--- config.mk ---
export PLATFORM = ihp-sg13g2
export DESIGN_NAME = hazard_ctrl_flat
export DESIGN_NICKNAME = d
export VERILOG_FILES = /design/src/rtl/hazard_if.sv /design/src/rtl/hazard_ctrl.sv /design/src/flat_wrapper.sv
export SDC_FILE = /design/constraint.sdc
export NUM_CORES = 1
export LEC_CHECK = 0
export BUFFER_PORTS_ARGS = -buffer_cell sg13g2_buf_4
export CAP_MARGIN = 10
export CELL_PAD_IN_SITES_DETAIL_PLACEMENT = 0
export CELL_PAD_IN_SITES_GLOBAL_PLACEMENT = 1
export CORE_MARGIN = 20
export CORE_UTILIZATION = 34
export CTS_CLUSTER_DIAMETER = 150
export DETAILED_ROUTE_END_ITERATION = 10
export GPL_ROUTABILITY_DRIVEN = 0
export PLACE_DENSITY_LB_ADDON = 0.1
export SYNTH_ARGS = -nofsm -noshare
export SYNTH_HDL_FRONTEND = slang
export SYNTH_SLANG_ARGS = --single-unit
--- constraint.sdc ---
create_clock -name clk -period 2.57 [get_ports clk]
set_input_delay 0.514 -clock clk [delete_from_list [all_inputs] [get_ports clk]]
set_output_delay 0.514 -clock clk [all_outputs]
set_load 0.01 [all_outputs]
--- src/rtl/hazard_if.sv ---
// Hazard controller interface: ID-stage register usage and pipeline events in,
// forwarding selects, stall/bubble/flush controls and performance counters out.
interface hazard_if #(
  parameter int unsigned REG_BITS  = 3,
  parameter int unsigned CNT_WIDTH = 16
);
  logic                 id_valid;
  logic [REG_BITS-1:0]  id_rs;
  logic [REG_BITS-1:0]  id_rt;
  logic                 id_useRs;
  logic                 id_useRt;
  logic                 id_regWrite;
  logic [REG_BITS-1:0]  id_writeReg;
  logic                 id_memRead;
  logic                 ex_branchTaken;
  logic                 mem_stall;
  logic [1:0]           forwardA;
  logic [1:0]           forwardB;
  logic                 pc_stall;
  logic                 ifid_stall;
  logic                 idex_bubble;
  logic                 ifid_flush;
  logic [CNT_WIDTH-1:0] stall_count;
  logic [CNT_WIDTH-1:0] flush_count;

  modport master (
    output id_valid, id_rs, id_rt, id_useRs, id_useRt, id_regWrite, id_writeReg,
           id_memRead, ex_branchTaken, mem_stall,
    input  forwardA, forwardB, pc_stall, ifid_stall, idex_bubble, ifid_flush,
           stall_count, flush_count
  );

  modport slave (
    input  id_valid, id_rs, id_rt, id_useRs, id_useRt, id_regWrite, id_writeReg,
           id_memRead, ex_branchTaken, mem_stall,
    output forwardA, forwardB, pc_stall, ifid_stall, idex_bubble, ifid_flush,
           stall_count, flush_count
  );
endinterface

--- src/rtl/hazard_ctrl.sv ---
// Pipeline hazard controller: shadows EX/MEM/WB register usage, drives EX forwarding
// selects, detects load-use hazards, sequences stall/bubble/flush, counts events.
module hazard_ctrl #(
  parameter int unsigned REG_BITS  = 3,
  parameter int unsigned CNT_WIDTH = 16
) (
  input  logic    clk,
  input  logic    rst,
  hazard_if.slave hz
);
  typedef struct packed {
    logic                valid;
    logic                we;
    logic [REG_BITS-1:0] dest;
  } stage_t;

  typedef struct packed {
    logic                valid;
    logic                we;
    logic                load;
    logic                use_rs;
    logic                use_rt;
    logic [REG_BITS-1:0] dest;
    logic [REG_BITS-1:0] rs;
    logic [REG_BITS-1:0] rt;
  } ex_t;

  ex_t                  ex_q, ex_d;
  stage_t               mem_q, mem_d, wb_q, wb_d;
  logic [CNT_WIDTH-1:0] stall_cnt_q, stall_cnt_d;
  logic [CNT_WIDTH-1:0] flush_cnt_q, flush_cnt_d;
  logic                 rs_hit_c, rt_hit_c, load_use_c;
  logic                 pc_stall_c, ifid_stall_c, idex_bubble_c, ifid_flush_c;

  // MEM result beats WB result; an empty or non-reading EX slot never forwards
  function automatic logic [1:0] fwd_sel(input logic en, input logic [REG_BITS-1:0] src,
                                         input stage_t mem, input stage_t wb);
    if (en && mem.valid && mem.we && (mem.dest == src)) return 2'b10;
    if (en && wb.valid && wb.we && (wb.dest == src))    return 2'b01;
    return 2'b00;
  endfunction

  assign rs_hit_c   = hz.id_useRs & (hz.id_rs == ex_q.dest);
  assign rt_hit_c   = hz.id_useRt & (hz.id_rt == ex_q.dest);
  assign load_use_c = hz.id_valid & ex_q.valid & ex_q.load & ex_q.we & (rs_hit_c | rt_hit_c);

  // Control priority: memory freeze, then branch flush, then load-use stall
  always_comb begin
    pc_stall_c    = 1'b0;
    ifid_stall_c  = 1'b0;
    idex_bubble_c = 1'b0;
    ifid_flush_c  = 1'b0;
    if (hz.mem_stall) begin
      pc_stall_c   = 1'b1;
      ifid_stall_c = 1'b1;
    end else if (hz.ex_branchTaken) begin
      ifid_flush_c  = 1'b1;
      idex_bubble_c = 1'b1;
    end else if (load_use_c) begin
      pc_stall_c    = 1'b1;
      ifid_stall_c  = 1'b1;
      idex_bubble_c = 1'b1;
    end
  end

  // Shadow advance and saturating counters; everything holds while frozen
  always_comb begin
    ex_d        = ex_q;
    mem_d       = mem_q;
    wb_d        = wb_q;
    stall_cnt_d = stall_cnt_q;
    flush_cnt_d = flush_cnt_q;
    if (!hz.mem_stall) begin
      wb_d  = mem_q;
      mem_d = '{valid: ex_q.valid, we: ex_q.we, dest: ex_q.dest};
      ex_d  = '{valid:  hz.id_valid & ~idex_bubble_c,
                we:     hz.id_regWrite,
                load:   hz.id_memRead,
                use_rs: hz.id_useRs,
                use_rt: hz.id_useRt,
                dest:   hz.id_writeReg,
                rs:     hz.id_rs,
                rt:     hz.id_rt};
      if (ifid_flush_c && (flush_cnt_q != '1)) flush_cnt_d = flush_cnt_q + CNT_WIDTH'(1);
      if (idex_bubble_c && !ifid_flush_c && (stall_cnt_q != '1))
        stall_cnt_d = stall_cnt_q + CNT_WIDTH'(1);
    end
  end

  always_ff @(posedge clk) begin
    if (rst) begin
      ex_q        <= '0;
      mem_q       <= '0;
      wb_q        <= '0;
      stall_cnt_q <= '0;
      flush_cnt_q <= '0;
    end else begin
      ex_q        <= ex_d;
      mem_q       <= mem_d;
      wb_q        <= wb_d;
      stall_cnt_q <= stall_cnt_d;
      flush_cnt_q <= flush_cnt_d;
    end
  end

  assign hz.forwardA    = fwd_sel(ex_q.valid & ex_q.use_rs, ex_q.rs, mem_q, wb_q);
  assign hz.forwardB    = fwd_sel(ex_q.valid & ex_q.use_rt, ex_q.rt, mem_q, wb_q);
  assign hz.pc_stall    = pc_stall_c;
  assign hz.ifid_stall  = ifid_stall_c;
  assign hz.idex_bubble = idex_bubble_c;
  assign hz.ifid_flush  = ifid_flush_c;
  assign hz.stall_count = stall_cnt_q;
  assign hz.flush_count = flush_cnt_q;
endmodule

--- src/flat_wrapper.sv ---
// flat-port wrapper written by rule: the top's interface ports become plain ports
module hazard_ctrl_flat 
#(
  parameter int unsigned REG_BITS  = 3,
  parameter int unsigned CNT_WIDTH = 16
)
  (clk, rst, hz_id_valid, hz_id_rs, hz_id_rt, hz_id_useRs, hz_id_useRt, hz_id_regWrite, hz_id_writeReg, hz_id_memRead, hz_ex_branchTaken, hz_mem_stall, hz_forwardA, hz_forwardB, hz_pc_stall, hz_ifid_stall, hz_idex_bubble, hz_ifid_flush, hz_stall_count, hz_flush_count);
  hazard_if #(.REG_BITS(REG_BITS), .CNT_WIDTH(CNT_WIDTH)) hz_i ();
  input  logic clk;
  input  logic rst;
  input wire logic [$bits(hz_i.id_valid)-1:0] hz_id_valid;
  input wire logic [$bits(hz_i.id_rs)-1:0] hz_id_rs;
  input wire logic [$bits(hz_i.id_rt)-1:0] hz_id_rt;
  input wire logic [$bits(hz_i.id_useRs)-1:0] hz_id_useRs;
  input wire logic [$bits(hz_i.id_useRt)-1:0] hz_id_useRt;
  input wire logic [$bits(hz_i.id_regWrite)-1:0] hz_id_regWrite;
  input wire logic [$bits(hz_i.id_writeReg)-1:0] hz_id_writeReg;
  input wire logic [$bits(hz_i.id_memRead)-1:0] hz_id_memRead;
  input wire logic [$bits(hz_i.ex_branchTaken)-1:0] hz_ex_branchTaken;
  input wire logic [$bits(hz_i.mem_stall)-1:0] hz_mem_stall;
  output wire logic [$bits(hz_i.forwardA)-1:0] hz_forwardA;
  output wire logic [$bits(hz_i.forwardB)-1:0] hz_forwardB;
  output wire logic [$bits(hz_i.pc_stall)-1:0] hz_pc_stall;
  output wire logic [$bits(hz_i.ifid_stall)-1:0] hz_ifid_stall;
  output wire logic [$bits(hz_i.idex_bubble)-1:0] hz_idex_bubble;
  output wire logic [$bits(hz_i.ifid_flush)-1:0] hz_ifid_flush;
  output wire logic [$bits(hz_i.stall_count)-1:0] hz_stall_count;
  output wire logic [$bits(hz_i.flush_count)-1:0] hz_flush_count;
  assign hz_i.id_valid = hz_id_valid;
  assign hz_i.id_rs = hz_id_rs;
  assign hz_i.id_rt = hz_id_rt;
  assign hz_i.id_useRs = hz_id_useRs;
  assign hz_i.id_useRt = hz_id_useRt;
  assign hz_i.id_regWrite = hz_id_regWrite;
  assign hz_i.id_writeReg = hz_id_writeReg;
  assign hz_i.id_memRead = hz_id_memRead;
  assign hz_i.ex_branchTaken = hz_ex_branchTaken;
  assign hz_i.mem_stall = hz_mem_stall;
  assign hz_forwardA = hz_i.forwardA;
  assign hz_forwardB = hz_i.forwardB;
  assign hz_pc_stall = hz_i.pc_stall;
  assign hz_ifid_stall = hz_i.ifid_stall;
  assign hz_idex_bubble = hz_i.idex_bubble;
  assign hz_ifid_flush = hz_i.ifid_flush;
  assign hz_stall_count = hz_i.stall_count;
  assign hz_flush_count = hz_i.flush_count;
  hazard_ctrl #(.REG_BITS(REG_BITS), .CNT_WIDTH(CNT_WIDTH)) u_core (.clk(clk), .rst(rst), .hz(hz_i));
endmodule
# Word-level counts from Yosys, hierarchy flattened
# Index checks and enable logic that the tools add are counted.
# Widths: inputs -> output; s select.
# totals
reg_bits	56
wordCells	77
# classes
n_addsub	2
eq_ne	8
mux	21
n_bitwise	12
n_reduce_logical	18
# ops
op	count
$add 16x1->16 const B	2
$ne 16x16->1 const B	2
$eq 3x3->1	6
$mux 2	8
$logic_and 1x1->1	15
$mux 1	13
$and 1x1->1	9
$reduce_and 2->1	2
$not 1->1	2
$logic_not 1->1	1
$or 1x1->1	1

# Logic depth before layout (Yosys ltp)
# Gate-level depths: netlist of the first run.
# depth
ltp_word	10
mapped_depth	6
mapped_depth_nobuf	5

# Worst setup path after synthesis of the first run
# OpenSTA, ideal clock, no wires.
# synth_path
kind	input to output
start	input hz_id_rs[2]
end	output hz_pc_stall
arrival_ps	1281
slack_ps	775
path_stages	5
path_buffers	1
path_cell_list	xnor2_1 nand4_1 a21o_1 o21ai_1 buf_1
# synth_between
elab_chain_cells	7
# synth_lines
item	line_no	text
start, declared	flat_wrapper.sv:12	input wire logic [$bits(hz_i.id_rs)-1:0] hz_id_rs;
$eq 3x3->1	hazard_ctrl.sv:43	assign rs_hit_c = hz.id_useRs & (hz.id_rs == ex_q.dest);
$and 1x1->1	hazard_ctrl.sv:43	
$or 1x1->1	hazard_ctrl.sv:45	assign load_use_c = hz.id_valid & ex_q.valid & ex_q.load & ex_q.we & (rs_hit_c | rt_hit_c);
$and 1x1->1	hazard_ctrl.sv:45	
$mux 1 (3 in series)	n/a	
end, declared	flat_wrapper.sv:23	output wire logic [$bits(hz_i.pc_stall)-1:0] hz_pc_stall;
# No other way between the ends.

# Worst setup path in the final report of the first run
# layout_path
start	input hz_id_rs[2]
end	output hz_pc_stall
# layout_between
elab_chain_cells	7
# layout_lines
item	line_no	text
$eq 3x3->1	hazard_ctrl.sv:43	
$and 1x1->1	hazard_ctrl.sv:43	
$or 1x1->1	hazard_ctrl.sv:45	
$and 1x1->1	hazard_ctrl.sv:45	
$mux 1	hazard_ctrl.sv:59	end else if (load_use_c) begin
$mux 1	hazard_ctrl.sv:56	end else if (hz.ex_branchTaken) begin
$mux 1	hazard_ctrl.sv:53	if (hz.mem_stall) begin
# No other way between the ends.

==> impl_results.md, run 1 <==
* Flops & latches, synth at 56
* Placed inst area at approximately 6600 sq um
* Worst skew pair latency at 0.24 ns
* Synth area leader: dfrbpq_1
* Worst slew pin tran at 0.521 ns
* Maximum VDD drop at between 2 and 2.5 mV
* End of the worst register-to-register path: u_core.hz.stall_count[10]
* Hold Path Depth at 2
* Die height at between 150 and 200 microns
* Routed Wire Length at roughly 11000 microns
* Drt drc at 0
* WL Metal3 at approximately 4700 microns
* GRT Total Usage at around 5.4%
* Beginning of the critical path: hz_id_rs[2]
* R2r setup slk at between 0.8 and 0.9 ns
* Power share of the clock group at between 10% and 20%
* Max Cap Viol at 0
* Post-DP HPWL at about 8600 microns
* Peak Freq at 0.493 GHz
* Metal2 wire length at 5860 microns
* Vias per cell at 5.48
* Final critical-path share of the clock period at 78.9%
* Total number of vias at approximately 2500
* RSZ-0062 raised after global routing: false
* Number of diodes at 0
* Mapped Cells at about 330
* Fin util at around 44%
* Seq/Total Area, Yosys at between 50% and 60%
* Num rows at 32
* Nets at about 480
* Root Buffer Master: buf_4
* CP dominant cell by count: buf_4
* Fraction of power consumed by sequential logic at about three quarters
* HP Start: u_core.wb_q[4]
* Worst slew margin at about four fifths
* Logic gate share of total power at around 5.2%
* Total gr overflow at 0
* Worst Path Required at slightly above 2 ns
* Worst setup EP type: output pin
* Yosys cell types at 27
* Fin. Hold Viols at 0
* Clock sinks at 56
* Core area at 15200 sq um
* P_int at 0.00136 W
* Synth warn at 1
* TritonCTS Buffers at 9
* Post-route cell area at between 6000 and 7000 sq um
* Status: completed
* Crit path max fanout at 5
* Synth area leaders: dfrbpq_1 51%, nand2_1 8.6%, a21oi_1 6.2%
* Drt wl/cell at ~23 microns
* Hold path endpoint: u_core.wb_q[4]
* Worst hold path type: flop to flop
* Crit-path slowest cell: nand4_1
* Crit path launch type: input port
* I/O pins at 58
* Synthesized area at approximately 5400 sq um
* Final Non-Filler Cells at roughly 460
* Port Buffers at 57
* Initial antenna violation count at 0
* PD cells at approximately 240 nW/um^2
* Routed Metal4 length at between 100 and 150 microns
* Die area at around 27000 sq um
* Hold buffer count at CTS at 0
* Tap cells at 0
* Final setup viols at 0
* Top-area cell type share of the netlist area at about 51%
* Post-layout min period at between 2 and 2.5 ns
* Ratio of cells with drive above 1 in the final layout at between 10 and 15%
* Remaining antenna violation count after routing at 0
* Worst reg2reg startpoint: u_core.ex_q[8]
* WS Path Type: input port to output pin
* Clk_skew at between 0.005 and 0.006 ns
* Largest net degree at the start of global routing at 9
* Avg Cell Area, Syn at ~16 sq um
* Pins Over Slew Limit at 0
* Crit-path cells: buf_4 > xnor2_1 > nand4_1 > a21o_1 > o21ai_1 > buf_4
* Clock Path Buffers at 2
* Post_cts resized at 0
* Vias in the first global route at 2674
* Die Wd at between 150 and 200 microns
* Clk slew on worst S/H paths at 0.05 ns
* R2R depth at 5
* Setup TNS at 0 ns
* Drt pass-1 iters at 4
* H-tree levels at 3
* Critical path's largest stage delay at roughly 0.32 ns
* Area grow syn2layout at 25.5%
* 1st-iter DRT viols at 118
* Post-CTS Setup Bufs at 0
* Placed insts at ~450
* Worst EP arrival at ~1.5 ns
* First-pass GRT wire length at 17100 microns
* Uppermost layer routed: Metal4
* Sw power at roughly 0.00024 W
* Pins over their fanout limit at 0
* TritonCTS clock tree: built
* Starting Density at a little over a third
* Lkg Pwr at around 550 nW
* Switching share of power at between 15 and 20%
[through the flow]
step,power [W],worst slack (ns),hold WS [ns]
floorplan,0.00126,0.775,0.279
global placement,0.00130,0.578,0.295
detailed placement,0.00130,0.541,0.299
CTS,0.00162,0.536,0.314
global route,0.00166,0.429,0.334
finish,0.00160,0.541,0.308
[state kept, by name, indices dropped and copies added (netlist names)]
register               cells
u_core.hz.flush_count     16
u_core.hz.stall_count     16
u_core.ex_q               14
u_core.mem_q               5
u_core.wb_q                5
[cells by family (layout without fill, tap and decap cells)]
kind of cell	after synthesis	after routing	share of synthesized area, %
other cells	1	56	0.135
xor+xnor	27	27	7.29
simple gates	163	163	25.9
mux	9	9	3.04
compound gates	50	50	9.12
buf+inv	28	96	3.41
flops	56	56	51.1
[synth_stat cells]
cell / number
nand2b_1: 2
and2_1: 10
nand2_1: 64
nor3_2: 1
nand4_1: 10
o21ai_1: 5
a221oi_1: 3
nor2_1: 26
tiehi: 1
a21oi_1: 37
inv_1: 12
nor3_1: 8
a21o_1: 4
xnor2_1: 14
nor2b_1: 9
buf_2: 1
and4_1: 6
mux2_1: 9
and3_1: 1
or4_1: 1
nand3b_1: 1
buf_1: 15
nor4_1: 4
nand3_1: 20
xor2_1: 13
a21oi_2: 1
dfrbpq_1: 56
[how the worst max path moves through the flow]
stage / cells after the start / endpoint / slack [ns]
2_1_floorplan: 5 / hz_pc_stall / 0.77
3_3_place_gp: 6 / hz_ifid_stall / 0.58
3_5_place_dp: 6 / hz_pc_stall / 0.54
4_1_cts: 6 / hz_pc_stall / 0.54
5_1_grt: 6 / hz_pc_stall / 0.43
6_report: 6 / hz_pc_stall / 0.54
[power groups by stage]
stage	Combinational (W)	Clock (W)	Sequential, W
global route	0.0000943	0.000364	0.00120
detailed placement	0.0000840	0	0.00122
CTS	0.0000841	0.000333	0.00120
floorplan	0.0000469	0	0.00122
global placement	0.0000839	0	0.00122
finish	0.0000839	0.000312	0.00120
[final cells by class]
class / instances / area (sq um)
clock buffer: 9 / 131
fill: 941 / 8410
inverter: 12 / 65.3
multi-input combinational: 249 / 2440
sequential: 56 / 2740
tie: 56 / 406
timing repair buffer: 75 / 958
[worst max-delay path: cells and delay by family]
kind,cells,cell delay (ns)
xor+xnor,1,0.09
compound gates,2,0.37
simple gates,1,0.32
buf+inv,2,0.21
[metal layers]
metal   global-route usage, %  vias up
Metal3                   8.49       17
Metal5                      0        -
Metal4                      0        0
Metal1                      -     1365
Metal2                   13.8     1124
[placed cells by master (no fill, tap or decap), types with 6 or more instances in the layout]
cell type	n
a21oi_1	37
and2_1	10
and4_1	6
buf_1	18
buf_4	66
dfrbpq_1	56
inv_1	12
mux2_1	9
nand2_1	64
nand3_1	20
nand4_1	10
nor2_1	26
nor2b_1	9
nor3_1	8
tiehi	56
xnor2_1	14
xor2_1	13
Power figures use the tool's default switching activity.
==> run 2, diff against run 1 <==
clock period = 2 ns   (was 2.57 ns; I/O delays follow)
==> run 2 against run 1 <==
Effect of this change: clock skew rose by 0.0019 ns; largest cell class unchanged; sequential share of layout area fell by 0.13 points; wire length fell by 1.2%; sequential cell count did not move; combinational power rose by 30%; setup slack got worse by 0.26 ns; final cell count rose by 0.44%; critical path depth fell by 1.
==> impl_results.md, run 2 (synthesized netlist as in run 1, its figures left out) <==
* Total gr overflow at 0
* Commonest non-fill, non-tap cell in the layout: buf_4
* Die Wd at around 170 microns
* DP Worst Slack at approximately 0.32 ns
* Starting Density at approximately 35%
* Metal4 global-route usage at 0%
* Fin. Hold Viols at 0
* Setup TNS at 0 ns
* Post_cts resized at 0
* Worst slew margin at roughly nine tenths
* Port Buffers at 57
* Drt drc at 0
* Vias in the first global route at between 2000 and 3000
* Worst slew pin tran at between 0.2 and 0.3 ns
* Peak Freq at 0.581 GHz
* Number of diodes at 0
* Hold buffer count at CTS at 0
* Area grow syn2layout at 25.9%
* Die height at about 170 microns
* RSZ-0062 raised after global routing: false
* WS Path Type: flop to output pin
* I/O pins at 58
* Clk_skew at about 0.0078 ns
* Commonest non-fill, non-tap cells in the layout: 67 x buf_4, 64 x nand2_1, 56 x dfrbpq_1, 56 x tiehi, 37 x a21oi_1
* Nets at 479
* Pins Over Slew Limit at 0
* Drt pass-1 iters at 4
* Num rows at 32
* Clock Path Buffers at 2
* Worst skew pair latency at around 0.24 ns
* Total number of vias at 2456
* Final setup viols at 0
* Tap cells at 0
* Layer with the highest usage: Metal2
* Fin Hold WS at between 0.3 and 0.4 ns
* Remaining antenna violation count after routing at 0
* Final worst slack at roughly 0.28 ns
* TritonCTS clock tree: built
* Core area at 15200 sq um
* Root Buffer Master: buf_4
* PD cells at between 300 and 400 nW/um^2
* Worst EP arrival at ~1.3 ns
* Post-layout min period at 1.72 ns
* Worst Path Required at between 1.5 and 2 ns
* Final critical-path share of the clock period at between 80 and 90%
* Initial antenna violation count at 0
* Status: completed
* Largest net degree at the start of global routing at 9
* H-tree levels at 3
* Crit path launch type: flop
* Filler instances at just over 900
* Worst setup EP type: output pin
* Routed Wire Length at 10600 microns
* Max Cap Viol at 0
* Ratio of cells with drive above 1 in the final layout at between 10% and 20%
* Pins over their fanout limit at 0
* Die area at 27500 sq um
* Maximum VDD drop at 5.83 mV
* Clock sinks at 56
* Post-CTS Setup Bufs at 0
* Routing usage on Metal3 at 8.38%
* First-pass GRT wire length at 16500 microns
* Worst hold path type: flop to flop
* Drt wl/cell at between 20 and 25 microns
* Overall Power at 0.00206 W
* 1st-iter DRT viols at 76
* Crit path max fanout at 4
* Post-DP HPWL at around 8500 microns
* TritonCTS Buffers at 9
* Lkg Pwr at roughly 550 nW
* GRT Total Usage at under 10%
* Clk slew on worst S/H paths at ~0.050 ns
* Metal2 Use GR at between 10% and 20%
* Vias per cell at approximately 5.4
-- run 2: area by class of cell --
cell class | instances | area, sq um | share of cell area [%]
tie cells | 56 | 406 | 6.01
repair buffers | 77 | 980 | 14.5
multi-input cells | 249 | 2440 | 36.1
flip-flops and latches | 56 | 2740 | 40.6
clock buffers | 9 | 131 | 1.93
inverters | 12 | 65.3 | 0.966
-- run 2: power by group --
part | switching (W) | internal, W | total, W
clock network | 0.000242 | 0.000167 | 0.000409
registers | 0.0000143 | 0.00153 | 0.00155
logic | 0.0000618 | 0.0000470 | 0.000109
-- run 2: final timing paths --
| check | slack, ns | from | end | cells past startpoint |
|---|---|---|---|---|
| setup reg to reg | 0.55 | u_core.ex_q[8] | u_core.hz.stall_count[10] | 7 |
| hold / removal | 0.31 | u_core.wb_q[4] | u_core.wb_q[4] | 2 |
| hold reg to reg | 0.31 | u_core.wb_q[4] | u_core.wb_q[4] | 2 |
| setup / recovery | 0.28 | u_core.ex_q[8] | hz_ifid_stall | 5 |
-- run 2: worst max-delay path, stage by stage, from the launching register on --
cell	delay [ns]
dfrbpq_1	0.27
xnor2_1	0.13
nand4_1	0.19
a21o_1	0.18
o21ai_1	0.17
buf_4	0.15
-- run 2: through the flow --
step | instance area (sq um) | util, % | cells
global placement | 6630 | 43.8 | 450
global route | 6760 | 44.6 | 459
CTS | 6760 | 44.6 | 459
floorplan | 5770 | - | 389
detailed placement | 6630 | 43.8 | 450
finish | 6760 | 44.6 | 459
-- run 2: metal layers --
metal | vias up | wire (microns)
Metal2 | 1065 | 5770
Metal1 | 1371 | -
Metal4 | 0 | 123
Metal3 | 20 | 4660
Metal5 | - | 0
